`src/rtl/lutram_pattern_tester_pkg.sv`:
```
// Shared definitions for the LUTRAM pattern tester.
//   - FSM state codes (plain localparams so legacy tools can consume them)
//   - Pattern mode codes
//   - exp_data(): expected RAM word for an address under a given mode, 32 bits wide;
//     callers truncate to their data width.
package lutram_pattern_tester_pkg;

    localparam logic [2:0] StIdle   = 3'd0;
    localparam logic [2:0] StClear  = 3'd1;
    localparam logic [2:0] StWrite  = 3'd2;
    localparam logic [2:0] StRead   = 3'd3;
    localparam logic [2:0] StFinish = 3'd4;

    localparam logic [1:0] ModeAlt     = 2'd0;
    localparam logic [1:0] ModeAddr    = 2'd1;
    localparam logic [1:0] ModeCheck   = 2'd2;
    localparam logic [1:0] ModeInvAddr = 2'd3;

    // a is the zero-extended address; the result is truncated by the caller, so INVADDR
    // also sets data bits above the address width.
    function automatic logic [31:0] exp_data(input logic [31:0] a, input logic [1:0] mode);
        logic [31:0] alt;
        logic [31:0] res;
        alt = {32{a[0]}};
        case (mode)
            ModeAlt:   res = alt;
            ModeAddr:  res = a;
            ModeCheck: res = 32'h5555_5555 ^ alt;
            default:   res = ~a;
        endcase
        return res;
    endfunction

endpackage

```
`src/rtl/lutram_pattern_tester_if.sv`:
```
// Control/status bundle of the LUTRAM pattern tester.
//   master: run control (start, mode, fault injection), observes status.
//   slave : the tester itself.
interface lutram_pattern_tester_if #(
    parameter int unsigned A_WIDTH   = 7,
    parameter int unsigned D_WIDTH   = 1,
    parameter int unsigned ERR_WIDTH = 16
);
    logic                 start_i;
    logic [1:0]           mode_i;
    logic                 inj_en_i;
    logic [A_WIDTH-1:0]   inj_addr_i;
    logic                 busy_o;
    logic                 done_o;
    logic                 pass_o;
    logic [ERR_WIDTH-1:0] err_count_o;
    logic [A_WIDTH-1:0]   first_err_addr_o;
    logic [D_WIDTH-1:0]   spo_o;
    logic [D_WIDTH-1:0]   dpo_o;

    modport master (
        output start_i, mode_i, inj_en_i, inj_addr_i,
        input  busy_o, done_o, pass_o, err_count_o, first_err_addr_o, spo_o, dpo_o
    );

    modport slave (
        input  start_i, mode_i, inj_en_i, inj_addr_i,
        output busy_o, done_o, pass_o, err_count_o, first_err_addr_o, spo_o, dpo_o
    );
endinterface

```
`src/rtl/lutram_pattern_tester_tick_gen.sv`:
```
// Step tick generator: tick_o is high for one clk_i cycle every STEP_DIV+1 clocks
// (every clock when STEP_DIV is 0).
//   clk_i  : clock
//   rst_i  : synchronous active-high reset, restarts the period
//   tick_o : one-cycle step pulse
module lutram_pattern_tester_tick_gen #(
    parameter int unsigned STEP_DIV = 32'h00FF_FFFF
) (
    input  logic clk_i,
    input  logic rst_i,
    output logic tick_o
);
    localparam logic [23:0] Div = STEP_DIV[23:0];

    logic [23:0] cnt_q, cnt_d;

    assign tick_o = (cnt_q == Div);

    always_comb begin
        cnt_d = cnt_q + 24'd1;
        if (tick_o) cnt_d = '0;
    end

    always_ff @(posedge clk_i) begin
        if (rst_i) cnt_q <= '0;
        else       cnt_q <= cnt_d;
    end
endmodule

```
`src/rtl/lutram_pattern_tester.sv`:
```
// Self-checking distributed-RAM test harness.
// A run clears the whole RAM, writes a mode-dependent pattern, then reads it back on both
// the write-address port (SPO) and the ~addr port (DPO), counting mismatches.
//   clk_i, rst_i : single clock, synchronous active-high reset
//   tst_io       : run control in (start, mode, fault inject), status out (busy, done, pass,
//                  saturating error count, first failing SPO address, live SPO/DPO)
// ERR_WIDTH must be at least 2.
module lutram_pattern_tester
    import lutram_pattern_tester_pkg::*;
#(
    parameter int unsigned A_WIDTH   = 7,
    parameter int unsigned D_WIDTH   = 1,
    parameter int unsigned STEP_DIV  = 32'h00FF_FFFF,
    parameter int unsigned ERR_WIDTH = 16
) (
    input  logic                 clk_i,
    input  logic                 rst_i,
    lutram_pattern_tester_if.slave tst_io
);
    localparam logic [A_WIDTH-1:0] AddrMax = '1;

    logic                 tick;
    logic [2:0]           state_q, state_d;
    logic [A_WIDTH-1:0]   addr_q, addr_d;
    logic [1:0]           mode_q, mode_d;
    logic                 inj_en_q, inj_en_d;
    logic [A_WIDTH-1:0]   inj_addr_q, inj_addr_d;
    logic [ERR_WIDTH-1:0] err_q, err_d;
    logic [A_WIDTH-1:0]   first_q, first_d;
    logic                 first_vld_q, first_vld_d;
    logic                 done_q, done_d;
    logic                 pend_q, pend_d;

    logic                 busy, start_req, last, we;
    logic [A_WIDTH-1:0]   dpra;
    logic [D_WIDTH-1:0]   spo, dpo, exp_spo, exp_dpo, wdata, inj_vec;
    logic                 spo_mis, dpo_mis;
    logic [1:0]           inc;
    logic [ERR_WIDTH:0]   sum;

    (* ram_style = "distributed" *) logic [D_WIDTH-1:0] mem [2**A_WIDTH];

    lutram_pattern_tester_tick_gen #(
        .STEP_DIV (STEP_DIV)
    ) u_tick_gen (
        .clk_i  (clk_i),
        .rst_i  (rst_i),
        .tick_o (tick)
    );

    assign busy      = (state_q == StClear) || (state_q == StWrite) || (state_q == StRead);
    // A start seen while idle/finished is held until the next tick consumes it.
    assign start_req = pend_q | (tst_io.start_i & ~busy);
    assign last      = (addr_q == AddrMax);
    assign dpra      = ~addr_q;

    assign spo     = mem[addr_q];
    assign dpo     = mem[dpra];
    assign exp_spo = D_WIDTH'(exp_data(32'(addr_q), mode_q));
    assign exp_dpo = D_WIDTH'(exp_data(32'(dpra), mode_q));
    assign spo_mis = (spo != exp_spo);
    assign dpo_mis = (dpo != exp_dpo);
    assign inc     = {1'b0, spo_mis} + {1'b0, dpo_mis};
    assign sum     = {1'b0, err_q} + {{(ERR_WIDTH - 1){1'b0}}, inc};

    always_comb begin
        inj_vec    = '0;
        inj_vec[0] = inj_en_q && (addr_q == inj_addr_q);
    end

    assign we    = tick && ((state_q == StClear) || (state_q == StWrite));
    assign wdata = (state_q == StWrite) ? (exp_spo ^ inj_vec) : '0;

    always_ff @(posedge clk_i) begin
        if (we) mem[addr_q] <= wdata;
    end

    always_comb begin
        state_d     = state_q;
        addr_d      = addr_q;
        mode_d      = mode_q;
        inj_en_d    = inj_en_q;
        inj_addr_d  = inj_addr_q;
        err_d       = err_q;
        first_d     = first_q;
        first_vld_d = first_vld_q;
        done_d      = done_q;
        pend_d      = start_req;
        if (tick) begin
            pend_d = 1'b0;
            addr_d = addr_q + 1'b1;
            case (state_q)
                StIdle, StFinish: begin
                    addr_d = '0;
                    if (start_req) begin
                        state_d     = StClear;
                        err_d       = '0;
                        first_d     = '0;
                        first_vld_d = 1'b0;
                        done_d      = 1'b0;
                        mode_d      = tst_io.mode_i;
                        inj_en_d    = tst_io.inj_en_i;
                        inj_addr_d  = tst_io.inj_addr_i;
                    end
                end
                StClear: if (last) state_d = StWrite;
                StWrite: if (last) state_d = StRead;
                StRead: begin
                    err_d = sum[ERR_WIDTH] ? '1 : sum[ERR_WIDTH-1:0];
                    if ((spo_mis || dpo_mis) && !first_vld_q) begin
                        first_d     = addr_q;
                        first_vld_d = 1'b1;
                    end
                    if (last) begin
                        state_d = StFinish;
                        done_d  = 1'b1;
                    end
                end
                default: begin
                    state_d = StIdle;
                    addr_d  = '0;
                end
            endcase
        end
    end

    always_ff @(posedge clk_i) begin
        if (rst_i) begin
            state_q     <= StIdle;
            addr_q      <= '0;
            mode_q      <= '0;
            inj_en_q    <= 1'b0;
            inj_addr_q  <= '0;
            err_q       <= '0;
            first_q     <= '0;
            first_vld_q <= 1'b0;
            done_q      <= 1'b0;
            pend_q      <= 1'b0;
        end else begin
            state_q     <= state_d;
            addr_q      <= addr_d;
            mode_q      <= mode_d;
            inj_en_q    <= inj_en_d;
            inj_addr_q  <= inj_addr_d;
            err_q       <= err_d;
            first_q     <= first_d;
            first_vld_q <= first_vld_d;
            done_q      <= done_d;
            pend_q      <= pend_d;
        end
    end

    assign tst_io.busy_o           = busy;
    assign tst_io.done_o           = done_q;
    assign tst_io.pass_o           = done_q && (err_q == '0);
    assign tst_io.err_count_o      = err_q;
    assign tst_io.first_err_addr_o = first_q;
    assign tst_io.spo_o            = spo;
    assign tst_io.dpo_o            = dpo;
endmodule

```
`src/flat_wrapper.sv`:
```
// flat-port wrapper written by rule: the top's interface ports become plain ports
module lutram_pattern_tester_flat import lutram_pattern_tester_pkg::*;
#(
    parameter int unsigned A_WIDTH   = 7,
    parameter int unsigned D_WIDTH   = 1,
    parameter int unsigned STEP_DIV  = 32'h00FF_FFFF,
    parameter int unsigned ERR_WIDTH = 16
)
  (clk_i, rst_i, tst_io_start_i, tst_io_mode_i, tst_io_inj_en_i, tst_io_inj_addr_i, tst_io_busy_o, tst_io_done_o, tst_io_pass_o, tst_io_err_count_o, tst_io_first_err_addr_o, tst_io_spo_o, tst_io_dpo_o);
  lutram_pattern_tester_if #(.A_WIDTH(A_WIDTH), .D_WIDTH(D_WIDTH), .ERR_WIDTH(ERR_WIDTH)) tst_io_i ();
  input  logic clk_i;
  input  logic rst_i;
  input wire logic [$bits(tst_io_i.start_i)-1:0] tst_io_start_i;
  input wire logic [$bits(tst_io_i.mode_i)-1:0] tst_io_mode_i;
  input wire logic [$bits(tst_io_i.inj_en_i)-1:0] tst_io_inj_en_i;
  input wire logic [$bits(tst_io_i.inj_addr_i)-1:0] tst_io_inj_addr_i;
  output wire logic [$bits(tst_io_i.busy_o)-1:0] tst_io_busy_o;
  output wire logic [$bits(tst_io_i.done_o)-1:0] tst_io_done_o;
  output wire logic [$bits(tst_io_i.pass_o)-1:0] tst_io_pass_o;
  output wire logic [$bits(tst_io_i.err_count_o)-1:0] tst_io_err_count_o;
  output wire logic [$bits(tst_io_i.first_err_addr_o)-1:0] tst_io_first_err_addr_o;
  output wire logic [$bits(tst_io_i.spo_o)-1:0] tst_io_spo_o;
  output wire logic [$bits(tst_io_i.dpo_o)-1:0] tst_io_dpo_o;
  assign tst_io_i.start_i = tst_io_start_i;
  assign tst_io_i.mode_i = tst_io_mode_i;
  assign tst_io_i.inj_en_i = tst_io_inj_en_i;
  assign tst_io_i.inj_addr_i = tst_io_inj_addr_i;
  assign tst_io_busy_o = tst_io_i.busy_o;
  assign tst_io_done_o = tst_io_i.done_o;
  assign tst_io_pass_o = tst_io_i.pass_o;
  assign tst_io_err_count_o = tst_io_i.err_count_o;
  assign tst_io_first_err_addr_o = tst_io_i.first_err_addr_o;
  assign tst_io_spo_o = tst_io_i.spo_o;
  assign tst_io_dpo_o = tst_io_i.dpo_o;
  lutram_pattern_tester #(.A_WIDTH(A_WIDTH), .D_WIDTH(D_WIDTH), .STEP_DIV(STEP_DIV), .ERR_WIDTH(ERR_WIDTH)) u_core (.clk_i(clk_i), .rst_i(rst_i), .tst_io(tst_io_i));
endmodule
```
`config.mk`:
```
export PLATFORM = asap7
export DESIGN_NAME = lutram_pattern_tester_flat
export DESIGN_NICKNAME = d
export VERILOG_FILES = /design/src/rtl/lutram_pattern_tester_pkg.sv /design/src/rtl/lutram_pattern_tester_if.sv /design/src/rtl/lutram_pattern_tester_tick_gen.sv /design/src/rtl/lutram_pattern_tester.sv /design/src/flat_wrapper.sv
export SDC_FILE = /design/constraint.sdc
export NUM_CORES = 1
export LEC_CHECK = 0
export ABC_AREA = 1
export BUFFER_PORTS_ARGS = -buffer_cell BUFx2_ASAP7_75t_R
export CAP_MARGIN = 10
export CELL_PAD_IN_SITES_DETAIL_PLACEMENT = 1
export CELL_PAD_IN_SITES_GLOBAL_PLACEMENT = 2
export CORE_ASPECT_RATIO = 0.75
export CORE_MARGIN = 1
export CORE_UTILIZATION = 42
export CORNER = TC
export CTS_CLUSTER_DIAMETER = 15
export DETAILED_ROUTE_END_ITERATION = 10
export GPL_TIMING_DRIVEN = 0
export PLACE_DENSITY_LB_ADDON = 0.1
export SYNTH_ARGS = -nofsm -noshare
export SYNTH_HDL_FRONTEND = slang
export SYNTH_SLANG_ARGS = --single-unit
```
`constraint.sdc`:
```
# times in ps, capacitances in fF
create_clock -name clk_i -period 820 [get_ports clk_i]
set_clock_uncertainty 15 [all_clocks]
set_input_delay 123 -clock clk_i [delete_from_list [all_inputs] [get_ports clk_i]]
set_output_delay 123 -clock clk_i [all_outputs]
set_load 1 [all_outputs]
```
* Word-level counts from Yosys, hierarchy flattened
Memory sizes are Yosys's and may differ from the RTL's. A register that Yosys moved wholly into a read port is not among the register bits. Index checks and enable logic that the tools add are counted.
Word-level totals: memories kept 1, register bits after elaboration 70, word-level logic and storage cells 85, input port bits 13, memory bits (writable) 128
Memories:
- u_core.mem | words 128, bits a word 1, rd ports 2, clocked after memory_dff 1, write ports 1, line lutram_pattern_tester.sv:41 | (* ram_style = "distributed" *) logic [D_WIDTH-1:0] mem [2**A_WIDTH];
Cells by class: equal/unequal tests 16, reductions and logical operators 20, bitwise operators 9, mux-type cells 24, add/subtract/negate cells 4
Operator list (number):
- $mux 7 | 5
- $mux 16 | 2
- $pmux 16 s2 | 1
- $add 24x1->24 const B | 1
- $eq 24x24->1 const B | 1
- $add 16x2->17 | 1
- $logic_not 16->1 | 1
- $pmux 7 s2 | 1
- $mux 3 | 4
- $pmux 3 s4 | 1
- $ne 2x1->1 const B | 4
- $reduce_and 4->1 | 2
- $add 7x1->7 const B | 1
- $eq 7x7->1 | 1
- $eq 7x7->1 const B | 1
- $not 7->7 | 1
- $eq 3x2->1 const B | 2
- $mux 1 | 6
- $pmux 1 s3 | 2
- $reduce_and 3->1 | 2
- $not 1->1 | 5
- $reduce_and 5->1 | 1
- $logic_and 1x1->1 | 4
- $pmux 1 s2 | 2
- 17 further kinds | 21

* Depth between registers and ports, before layout
Gate-level depths: netlist (run 1).
depth after elaboration 8, gate-level depth with buffers 26

* Hierarchy
A second synthesis (run 1) with hierarchy kept.
Second synthesis, totals: cells, all modules 1852, area, all modules 210.929 um^2
By module, submodules not included:
- lutram_pattern_tester | times used 1, area each 190.225 um^2, cells each 1688
- lutram_pattern_tester_tick_gen | times used 1, area each 20.704 um^2, cells each 164

* Worst setup path before layout (run 1)
Ideal clock, no wire load.
path kind flip-flop to flip-flop, from reg u_core.addr_q[0], to reg u_core.err_q[12], in the netlist u_core.tst_io.err_count_o[12], arrival time 594.8 ps, setup time 5.4 ps, stages on the path, launching flop included 25, slack 204.9 ps, required time 799.6 ps, path buffers 3, path through DFFHQNx1 BUFx4f BUFx4f OR3x1 NAND2x1 OAI21x1 NOR2x1 NOR2x1 AOI21x1 NOR2x1 NAND3x1 NAND2x1 INVx1 FAx1 NOR2x1 NAND2x1 NOR2x1 AND3x1 BUFx2 AND3x1 AND3x1 OAI21x1 AND3x1 AO21x1 AND2x2
On the way: cells in the longest elaborated chain, start to end 8, elaborated cells on any way between the ends 14
Ends and longest elaborated chain:
- start: declaration | line lutram_pattern_tester.sv:24 | logic [A_WIDTH-1:0] addr_q, addr_d;
- start signal: assignment | line lutram_pattern_tester.sv:141 | addr_q <= addr_d;
- branches (longest 4 deep; another with $mem_v2 128x1)
- $add 1x1->2 (*) | line lutram_pattern_tester.sv:63 | assign inc = {1'b0, spo_mis} + {1'b0, dpo_mis};
- $add 16x2->17 (*) | line lutram_pattern_tester.sv:64 | assign sum = {1'b0, err_q} + {{(ERR_WIDTH - 1){1'b0}}, inc};
- $mux 16 (*) | line lutram_pattern_tester.sv:109 | err_d = sum[ERR_WIDTH] ? '1 : sum[ERR_WIDTH-1:0];
- $pmux 16 s2 (*) | line lutram_pattern_tester.sv:92 | case (state_q)
- end signal: assignment | line lutram_pattern_tester.sv:145 | err_q <= err_d;
- end: declaration | line lutram_pattern_tester.sv:28 | logic [ERR_WIDTH-1:0] err_q, err_d;
Mark *: on every way between the ends. A chain may end at the register's enable or synchronous reset.

* Final worst setup path (run 1)
from reg u_core.addr_q[1], to reg u_core.err_q[12], in the netlist u_core.tst_io.err_count_o[12]
On the way: cells in the longest elaborated chain, start to end 7
Ends and longest elaborated chain:
- $not 7->7 | line lutram_pattern_tester.sv:55 | assign dpra = ~addr_q;
- $mem_v2 128x1
- $ne 1x1->1 | line lutram_pattern_tester.sv:62 | assign dpo_mis = (dpo != exp_dpo);
- $add 1x1->2 | line lutram_pattern_tester.sv:63
- $add 16x2->17 | line lutram_pattern_tester.sv:64
- $mux 16 | line lutram_pattern_tester.sv:109
- $pmux 16 s2 | line lutram_pattern_tester.sv:92
No other way between the ends.

==> results of run 1 <==
-- layer usage --
layer	vias up	GRT usage, %
M4	111	3.14
M6	0	0
M2	8742	33.7
M7	-	0
M1	5535	-
M3	785	23.1
M5	0	1.54
-- stage by stage --
stage               worst slack, ps  hold WS (ps)  area (um^2)
floorplan                       205          35.2          204
global placement                113          36.5          212
detailed placement              107          37.0          212
CTS                             104          37.0          218
global route                   68.7          37.8          218
finish                         99.2          36.5          218
-- cell families (layout without fill, tap and decap cells) --
kind of cell,count (synthesis),in the layout
and+or+nand+nor,676,676
buffers and inverters,275,335
adders and majority gates,1,1
xor gates and xnor gates,19,19
AOI/OAI and AO/OA,502,502
DFF,204,204
-- cells in the final DEF, fill, tap and decap left out, types with 2 or more instances in the layout --
cell type and count:
NOR2x1 207, BUFx6f 12, AND3x1 45, AND5x1 2, OAI21x1 211, XOR2x2 14
NOR2x2 68, OR4x1 5, AND4x1 3, NAND3x1 13, OA211x2 15, BUFx4f 7
OR3x1 20, BUFx2 101, INVx2 5, XNOR2x2 5, INVx3 2, INVx1 165
NAND3x2 3, AO21x1 72, AND2x2 59, NOR3x2 2, BUFx3 24, AOI211x1 33
NOR3x1 4, OA21x2 22, BUFx24 2, NAND2x2 5, NAND2x1 217, OAI22x1 8
AOI21x1 139, BUFx16f 12, BUFx8 3, OR2x2 22, DFFHQNx1 204
-- registers in the layout, indices dropped and copies added, names as in the netlist, named ones only --
register,flops
u_core.mem,128
u_core.u_tick_gen.cnt_q,24
u_core.tst_io.err_count_o,16
u_core.addr_q,7
u_core.inj_addr_q,7
u_core.tst_io.first_err_addr_o,7
u_core.state_q,3
u_core.first_vld_q,1
u_core.inj_en_q,1
u_core.mode_q,1
u_core.pend_q,1
u_core.tst_io.done_o,1
-- final timing paths --
kind,startpoint,end,slack [ps],cells past startpoint
worst max register to register,u_core.addr_q[1],u_core.tst_io.err_count_o[12],99,24
worst min-delay path,u_core.mem[77],u_core.mem[77],37,1
worst max-delay path,u_core.addr_q[1],u_core.tst_io.err_count_o[12],99,24
worst min register to register,u_core.mem[77],u_core.mem[77],37,1
-- power by group through the flow --
stage               registers [uW]  logic (uW)  clock network, uW
detailed placement             305        5.57                  0
global placement               305        5.55                  0
finish                         295        5.54                261
CTS                            296        5.58                262
global route                   294        5.86                272
floorplan                      305        3.94                  0
-- final cells by class --
cell class | count | area, um^2
buffer | 104 | 9.07
clock buffer | 20 | 5.64
clock inverter | 2 | 0.394
fill | 3138 | 262
inverter | 171 | 7.58
multi-input combinational | 1198 | 127
sequential | 204 | 59.5
tap | 176 | 5.13
timing repair buffer | 38 | 2.77
==> impl_metrics.csv, run 1 <==
group,metric,value,unit
status,status,"finished clean",
synthesis,synth_cell_types,36,
power,p_per_area,2580,mW/mm^2
cts,tritoncts.num_buffers,14,
place,detailed_place_hpwl,4470,um
die,die_w,27.4,um
job,maxCapViolCount,0,
route,drt_iter0_markers,258,
layout,finalCoreUtilization,45.4,%
sta,setup_violations,0,
sta,maxSlewHeadroom,56.4,%
synthesis,yosys.area.top_type,"DFFHQNx1",
cts,postCtsSetupRepairBufs,0,
sta,rsz0062_at_grt,"no",
sta,min_period,721,ps
route,ant_nets,0,
synthesis,synth_compound_area_share,28.7,%
layout,insertedDiodeCount,0,
sta,fmax,1390,MHz
worst_setup_path,cp_top_family,"simple AND/OR/NAND/NOR gates",
die,std_cell_rows,70,
route,wl_m4,533,um
power,switchingPower,117,uW
synthesis,synthArstFlopShare,0,%
layout,layout.nets,1745,
route,wl,6120,um
cts,ctsHtreeMaxLevel,1,
place,place.gp.congestion,0.628,
sta,slew_violations,0,
die,start_util,42.4,%
sta,hold_viol_final,0,
route,drcViolationCount,0,
worst_setup_path,crit_buf_inv,4,
cts,clk_latency,86,ps
route,dr.max_layer_used,"M5",
synthesis,yosys.area.top_type_share,29.2,%
synthesis,synth_xor_area_share,1.50,%
route,num_vias,15200,
synthesis,ys_top_cells_by_area,"DFFHQNx1, OAI21x1, NAND2x1",
layout,area_growth,6.85,%
route,wl_m2,2820,um
route,m3_length,2640,um
worst_setup_path,critPathArrivalTime,785,ps
place,portBuffers,38,
worst_setup_path,path_cells,"INVx3 -> NAND2x2 -> BUFx3 -> OAI21x1 -> OAI21x1 -> NOR2x1 -> NOR2x1 -> AOI21x1 -> NOR2x1 -> NAND3x1 -> NAND2x1 -> INVx1 -> FAx1 -> NOR2x1 -> NAND2x1 -> NOR2x1 -> AND3x1 -> BUFx2 -> AND3x1 -> AND3x1 -> OAI21x1 -> AND3x1 -> AO21x1 -> AND2x2",
power,seqPwrFrac,52.6,%
power,report.power.total,561,uW
global_route,grt_usage,12.7,%
synthesis,syn_nets,1691,
die,core,480,um^2
sta,tightest_slew,140,ps
global_route,overflow,0,
worst_setup_path,crit_slowest_cell,"DFFHQNx1",
power,power_frac_comb,1.0,%
hold_path,hold_path_class,"register to register",
worst_setup_path,path_common_cell,"NOR2x1",
route,drtPass1Iterations,4,
cts,cts_root_buf,"BUFx8",
global_route,grt_pass1_vias,13700,
power,swShare,20.9,%
cts,cts_hold_buf,0,
layout,stdcell_count,1913,
worst_setup_path,cp.required,884,ps
die,die_area,578,um^2
synthesis,netlist_area,204,um^2
power,p_leak,0.223,uW
cts,clk_path_buf_depth,3,
synthesis,synth_seq_area_share,29.2,%
cts,cts_tree,"done",
cts,clkSinkCount,204,
layout,drive_above_1_share,22.2,%
die,die_y,21.1,um
synthesis,synth.avg_cell_area,0.121,um^2
power,ir_drop,1330,uV
synthesis,ys_warn_count,1,
synthesis,synth_most_common_cell,"NAND2x1",
synthesis,synth_comb_area_leader,"simple AND/OR/NAND/NOR gates",
die,io_pins,41,
synthesis,synth-simple-area-share,32.3,%
worst_setup_path,cp_max_fo,10,
synthesis,synth_commonest_cells,"NAND2x1, OAI21x1, NOR2x1, DFFHQNx1, INVx1",
sta,setup_tns,0,ps
synthesis,yosys_most_used_dff,"DFFHQNx1",
worst_setup_path,max_stage_delay,84,ps
synthesis,synthCells,1677,
power,internal_power,444,uW
route,wl_per_cell,3.20,um
worst_setup_path,critPathLaunchType,"register",
route,drt-vias-per-instance,7.93,
global_route,grt_start_max_net_pins,23,
synthesis,synth-adder-area-share,0.100,%
place,dp.cells,1891,
worst_setup_path,timing_worst_setup_path_type,"register to register",
cts,cts_resized,0,
worst_setup_path,cp-end-kind,"register",
synthesis,synth_seq_cells,204,
global_route,grt_pass1_wl,8690,um
sta,period_share,87.9,%
power,clockPowerShare,46.4,%
cts,clk_pin_slew,17,ps
Note: power is estimated with default switching activity, not from simulation.
==> run 2, diff against run 1 <==
--- a/config.mk
+++ b/config.mk
@@ -10,9 +10,8 @@
 export CAP_MARGIN = 10
 export CELL_PAD_IN_SITES_DETAIL_PLACEMENT = 1
 export CELL_PAD_IN_SITES_GLOBAL_PLACEMENT = 2
-export CORE_ASPECT_RATIO = 0.75
 export CORE_MARGIN = 1
-export CORE_UTILIZATION = 42
+export CORE_UTILIZATION = 38
 export CORNER = TC
 export CTS_CLUSTER_DIAMETER = 15
 export DETAILED_ROUTE_END_ITERATION = 10
==> constraint.sdc (replaced) <==
# times in ps, capacitances in fF
create_clock -name clk_i -period 590 [get_ports clk_i]
set_clock_uncertainty 15 [all_clocks]
set_input_delay 88.5 -clock clk_i [delete_from_list [all_inputs] [get_ports clk_i]]
set_output_delay 88.5 -clock clk_i [all_outputs]
set_load 1 [all_outputs]
==> run 2 against run 1 <==
Against the previous run: the flow now finishes with violations (negative setup slack); clock power up 45%; fmax up 16%; global-route usage down 0.77 points; register-to-register slack worse by 130 ps; routed wire length up 3.7%; power up 42%.
==> impl_metrics.csv, run 2 (same netlist as run 1, synthesis figures left out) <==
group,metric,value,unit
worst_setup_path,critPathLaunchType,"register",
sta,tightest_slew,137,ps
die,core,530,um^2
layout,drive_above_1_share,24.8,%
sta,maxSlewHeadroom,57.2,%
place,portBuffers,38,
worst_setup_path,cp-end-kind,"register",
worst_setup_path,cp_top_family,"simple AND/OR/NAND/NOR gates",
global_route,grt_usage,11.9,%
global_route,grt_busiest_layer,"M2",
layout,area_growth,10.8,%
global_route,m2_usage,29.3,%
die,start_util,38.4,%
route,drt-vias-per-instance,7.67,
cts,cts_tree,"done",
global_route,gr-usage-m3,24.2,%
die,die_y,25.1,um
route,drt_iter0_markers,203,
power,p_per_area,3530,mW/mm^2
layout,final_common_cell,"NAND2x1",
worst_setup_path,critPathArrivalTime,686,ps
worst_setup_path,cp_max_fo,6,
route,wl_per_cell,3.25,um
cts,clkSinkCount,204,
die,io_pins,41,
worst_setup_path,crit_slowest_cell,"DFFHQNx2",
worst_setup_path,crit_buf_inv,3,
layout,insertedDiodeCount,0,
route,num_vias,15000,
status,failed_checks,"negative setup slack",
route,drcViolationCount,0,
cts,clk_latency,87,ps
die,die_w,25.1,um
cts,clk_pin_slew,17,ps
worst_setup_path,timing_worst_setup_path_type,"register to register",
place,place.gp.congestion,0.606,
sta,setup_violations,15,
layout,final_cell_mix,"NAND2x1, OAI21x1, NOR2x1",
worst_setup_path,path_cells,"INVx3 -> NAND2x2 -> BUFx6f -> NOR2x1 -> AOI211x1 -> NOR2x1 -> NOR2x1 -> AOI21x1 -> NOR2x1 -> NAND3x1 -> NAND2x2 -> INVx2 -> FAx1 -> NOR2x1 -> NAND2x1 -> NOR2x1 -> AND3x2 -> AND3x4 -> NAND2x2 -> OA21x2 -> NOR2x1 -> AO21x1 -> AND2x2",
sta,hold_viol_final,0,
layout,top_register,"u_core.mem",
worst_setup_path,cp.required,656,ps
sta,min_period,620,ps
global_route,overflow,0,
sta,timing.final.ws_setup,-30.4,ps
job,maxCapViolCount,0,
sta,slew_violations,0,
layout,layout.nets,1785,
cts,tritoncts.num_buffers,15,
power,p_leak,0.246,uW
layout,largest_register_ffs,128,
sta,rsz0062_at_grt,"yes",
cts,cts_root_buf,"BUFx8",
route,drtPass1Iterations,4,
sta,setup_tns,-221,ps
global_route,grt_start_max_net_pins,24,
global_route,use_m4,2.49,%
global_route,grt_pass1_vias,13600,
cts,ctsHtreeMaxLevel,1,
hold_path,hold_path_class,"input pin to register",
die,std_cell_rows,85,
route,ant_nets,0,
place,detailed_place_hpwl,4540,um
sta,fmax,1610,MHz
status,status,"finished with violations",
power,ir_drop,1720,uV
layout,finalCoreUtilization,42.5,%
worst_setup_path,path_common_cell,"NOR2x1",
cts,clk_path_buf_depth,3,
global_route,grt_pass1_wl,8950,um
route,wl,6350,um
sta,period_share,105,%
worst_setup_path,max_stage_delay,71,ps
die,die_area,632,um^2
-- run 2: cell count changes in the layout (fill, tap and decap cells not counted), moves of 4 or more --
| cell | previous run | this run |
|---|---|---|
| AND3x1 | 45 | 39 |
| BUFx2 | 101 | 78 |
| BUFx6f | 12 | 29 |
| BUFx3 | 24 | 51 |
| AND3x4 | 0 | 4 |
| BUFx12f | 0 | 11 |
| BUFx4f | 7 | 15 |
-- run 2: power by group --
part           internal, uW  switching, uW  total [uW]
Clock                   209            170         378
Sequential              410          0.521         410
Combinational          2.82           4.69        7.70
-- run 2: final timing paths --
path	from	end	slack, ps	depth (start not counted)
setup / recovery	u_core.addr_q[1]	u_core.tst_io.err_count_o[6]	-30	23
hold / removal	rst_i	u_core.tst_io.err_count_o[4]	15	2
setup reg to reg	u_core.addr_q[1]	u_core.tst_io.err_count_o[6]	-30	23
hold reg to reg	u_core.mem[101]	u_core.mem[101]	36	1
-- run 2: cell type report --
type | instances | area [um^2]
Fill cell | 3373 | 305
Clock inverter | 4 | 0.773
Tap cell | 170 | 4.96
Timing Repair Buffer | 78 | 6.59
Sequential cell | 204 | 59.5
Multi-Input combinational cell | 1198 | 128
Clock buffer | 22 | 5.70
Buffer | 103 | 12.2
Inverter | 171 | 7.76
-- run 2: metrics by stage --
step / instance area (um^2) / setup slack, ps / instances / hold WS, ps / total power [uW]
after detailed placement: 212 / -101 / 1885 / 36.8 / 432
after floorplan: 204 / -7.39 / 1677 / 35.2 / 429
after global routing: 226 / -49.2 / 1950 / 7.48 / 815
final: 226 / -30.4 / 1950 / 15.1 / 797
after global placement: 212 / -102 / 1885 / 36.5 / 432
after CTS: 224 / -35.7 / 1938 / 11.8 / 804
-- run 2: layer usage --
metal  wire, um  share of wire (%)
M2         2740                 43
M3         3070                 48
M4          462                7.3
M5           80                1.3
M6            0                  0
M7            0                  0
-- run 2: timing repair --
action,in CTS,in global routing
pin swaps,19,26
resized for setup,85,22
gates cloned,3,2
setup buffers,24,11
hold buffers,0,0
setup endpoints to repair,16,16
==> run 3, diff against run 2 <==
--- a/config.mk
+++ b/config.mk
@@ -10,12 +10,11 @@
 export CAP_MARGIN = 10
 export CELL_PAD_IN_SITES_DETAIL_PLACEMENT = 1
 export CELL_PAD_IN_SITES_GLOBAL_PLACEMENT = 2
-export CORE_MARGIN = 1
+export CORE_MARGIN = 1.2
 export CORE_UTILIZATION = 38
 export CORNER = TC
 export CTS_CLUSTER_DIAMETER = 15
 export DETAILED_ROUTE_END_ITERATION = 10
-export GPL_TIMING_DRIVEN = 0
 export PLACE_DENSITY_LB_ADDON = 0.1
 export SYNTH_ARGS = -nofsm -noshare
 export SYNTH_HDL_FRONTEND = slang
==> run 3 against run 2 <==
Against the previous run: the run still ends with negative setup slack unresolved; count of clock-buffer cells in the layout is 2 lower; sequential power hardly changed; clock power is 7.4% lower; critical path type unchanged; largest power group unchanged; highest routed layer unchanged.
==> impl_metrics.csv, run 3 (same netlist as run 1, synthesis figures left out) <==
group,metric,value,unit
status,status,"finished with violations",
status,failed_checks,"negative setup slack",
sta,maxSlewHeadroom,33.2,%
route,wl_m4,285,um
sta,rsz0062_at_grt,"yes",
route,ant_nets,0,
worst_setup_path,critPathLaunchType,"register",
power,p_leak,0.249,uW
cts,clk_pin_slew,18,ps
power,ir_drop,1760,uV
sta,setup_tns,-326,ps
route,wl,5360,um
power,swShare,21.9,%
sta,tightest_slew,214,ps
sta,slew_violations,0,
power,internal_power,599,uW
global_route,grt_pass1_vias,13600,
power,switchingPower,169,uW
sta,min_period,618,ps
route,wl_m2,2320,um
route,drt_iter0_markers,198,
route,drtPass1Iterations,4,
power,p_per_area,3400,mW/mm^2
cts,cts_root_buf,"BUFx8",
place,detailed_place_hpwl,3860,um
sta,hold_viol_final,0,
global_route,overflow,0,
global_route,grt_usage,9.90,%
die,core,529,um^2
layout,layout.nets,1808,
sta,period_share,105,%
layout,area_growth,11.1,%
layout,top_register,"u_core.mem",
hold_path,hold_path_class,"input pin to register",
layout,largest_register_ffs,128,
layout,final_cell_mix,"NAND2x1, OAI21x1, NOR2x1",
place,place.gp.congestion,0.580,
die,die_w,25.5,um
route,m3_length,2670,um
sta,setup_violations,14,
route,drcViolationCount,0,
sta,fmax,1620,MHz
worst_setup_path,cp_max_fo,12,
cts,clkSinkCount,204,
layout,insertedDiodeCount,0,
die,start_util,38.5,%
global_route,grt_start_max_net_pins,65,
die,die_area,653,um^2
cts,ctsHtreeMaxLevel,1,
worst_setup_path,timing_worst_setup_path_type,"register to register",
sta,timing.final.ws_setup,-27.9,ps
layout,drive_above_1_share,25.5,%
cts,clk_path_buf_depth,3,
worst_setup_path,critPathArrivalTime,682,ps
die,std_cell_rows,85,
route,num_vias,14500,
power,seqPwrFrac,53.4,%
job,maxCapViolCount,0,
power,clockPowerShare,45.6,%
place,portBuffers,39,
worst_setup_path,cp.required,654,ps
layout,final_common_cell,"NAND2x1",
route,wl_per_cell,2.72,um
route,drt-vias-per-instance,7.37,
die,die_y,25.5,um
cts,clk_latency,86,ps
die,io_pins,41,
place,pre_cts_ws,-31.2,ps
power,power_frac_comb,0.9,%
global_route,grt_pass1_wl,7960,um
cts,cts_tree,"done",
cts,tritoncts.num_buffers,15,
worst_setup_path,cp-end-kind,"register",
==> run 3: layout make-up <==
class | instances | area (um^2)
clock inverters | 5 | 0.612
flip-flops and latches | 204 | 59.6
well taps | 170 | 4.96
repair buffers | 204 | 20.5
fillers | 3406 | 303
inverters | 171 | 7.63
clock buffers | 20 | 5.18
multi-input cells | 1198 | 128
==> run 3: metal layers <==
| metal | up-vias | share of wire [%] | GRT usage (%) |
|---|---|---|---|
| M7 | - | 0 | 0 |
| M6 | 0 | 0 | 0 |
| M5 | 0 | 1.4 | 1.15 |
| M4 | 62 | 5.3 | 1.69 |
| M3 | 430 | 50 | 20.9 |
| M2 | 8370 | 43 | 24.0 |
| M1 | 5665 | - | - |
==> run 3: repair_timing <==
action / 4_1_cts / 5_1_grt
endpoints found under the hold margin: 0 / 0
setup endpoints to repair: 14 / 15
setup buffers: 0 / 13
resized for setup: 9 / 6
pin swaps: 5 / 9
hold buffers: 0 / 0
gates cloned: 0 / 2
==> run 3: worst max-delay path, cell delays in order, from the launching register on <==
cell and delay (ps):
DFFHQNx3 83, BUFx3 28, BUFx6f 18, BUFx6f 23
OR2x2 26, INVx1 14, NOR2x1 16, NOR2x1 14
OAI21x1 13, AOI21x1 16, OAI21x1 13, NAND3x1 21
AOI21x1 15, NOR2x1 24, INVx2 13, FAx1 30
NOR2x1 23, NAND2x1 22, NOR2x1 16, AND3x2 27
AND3x1 25, NAND2x2 27, OA21x2 29, NOR2x1 9
AO21x1 25, AND2x2 19
==> run 3: power by group through the flow <==
| stage | sequential, uW | combinational (uW) | clock, uW |
|---|---|---|---|
| 2_1_floorplan | 424 | 5.41 | 0 |
| 3_3_place_gp | 424 | 7.19 | 0 |
| 3_5_place_dp | 424 | 7.18 | 0 |
| 4_1_cts | 411 | 7.22 | 357 |
| 5_1_grt | 409 | 7.61 | 370 |
| 6_report | 411 | 7.12 | 350 |
==> run 3: path summary, 6_finish.rpt <==
kind | slack, ps | cells past startpoint | from | endpoint
worst max-delay path | -28 | 25 | register | u_core.tst_io.err_count_o[6]
worst min-delay path | 20 | 2 | tst_io_inj_en_i | u_core.inj_en_q
worst max register to register | -28 | 25 | register | u_core.tst_io.err_count_o[6]
worst min register to register | 36 | 1 | u_core.mem[77] | u_core.mem[77]
==> run 3: stage by stage <==
step / hold WS, ps / utilization (%) / std cells / total power [uW] / instance area (um^2)
floorplan: 35.2 / - / 1677 / 429 / 204
global placement: 36.6 / 41.2 / 1932 / 431 / 218
detailed placement: 36.8 / 41.2 / 1932 / 431 / 218
CTS: 16.0 / 42.4 / 1957 / 775 / 224
global route: 15.2 / 42.7 / 1972 / 787 / 226
finish: 19.6 / 42.7 / 1972 / 768 / 226
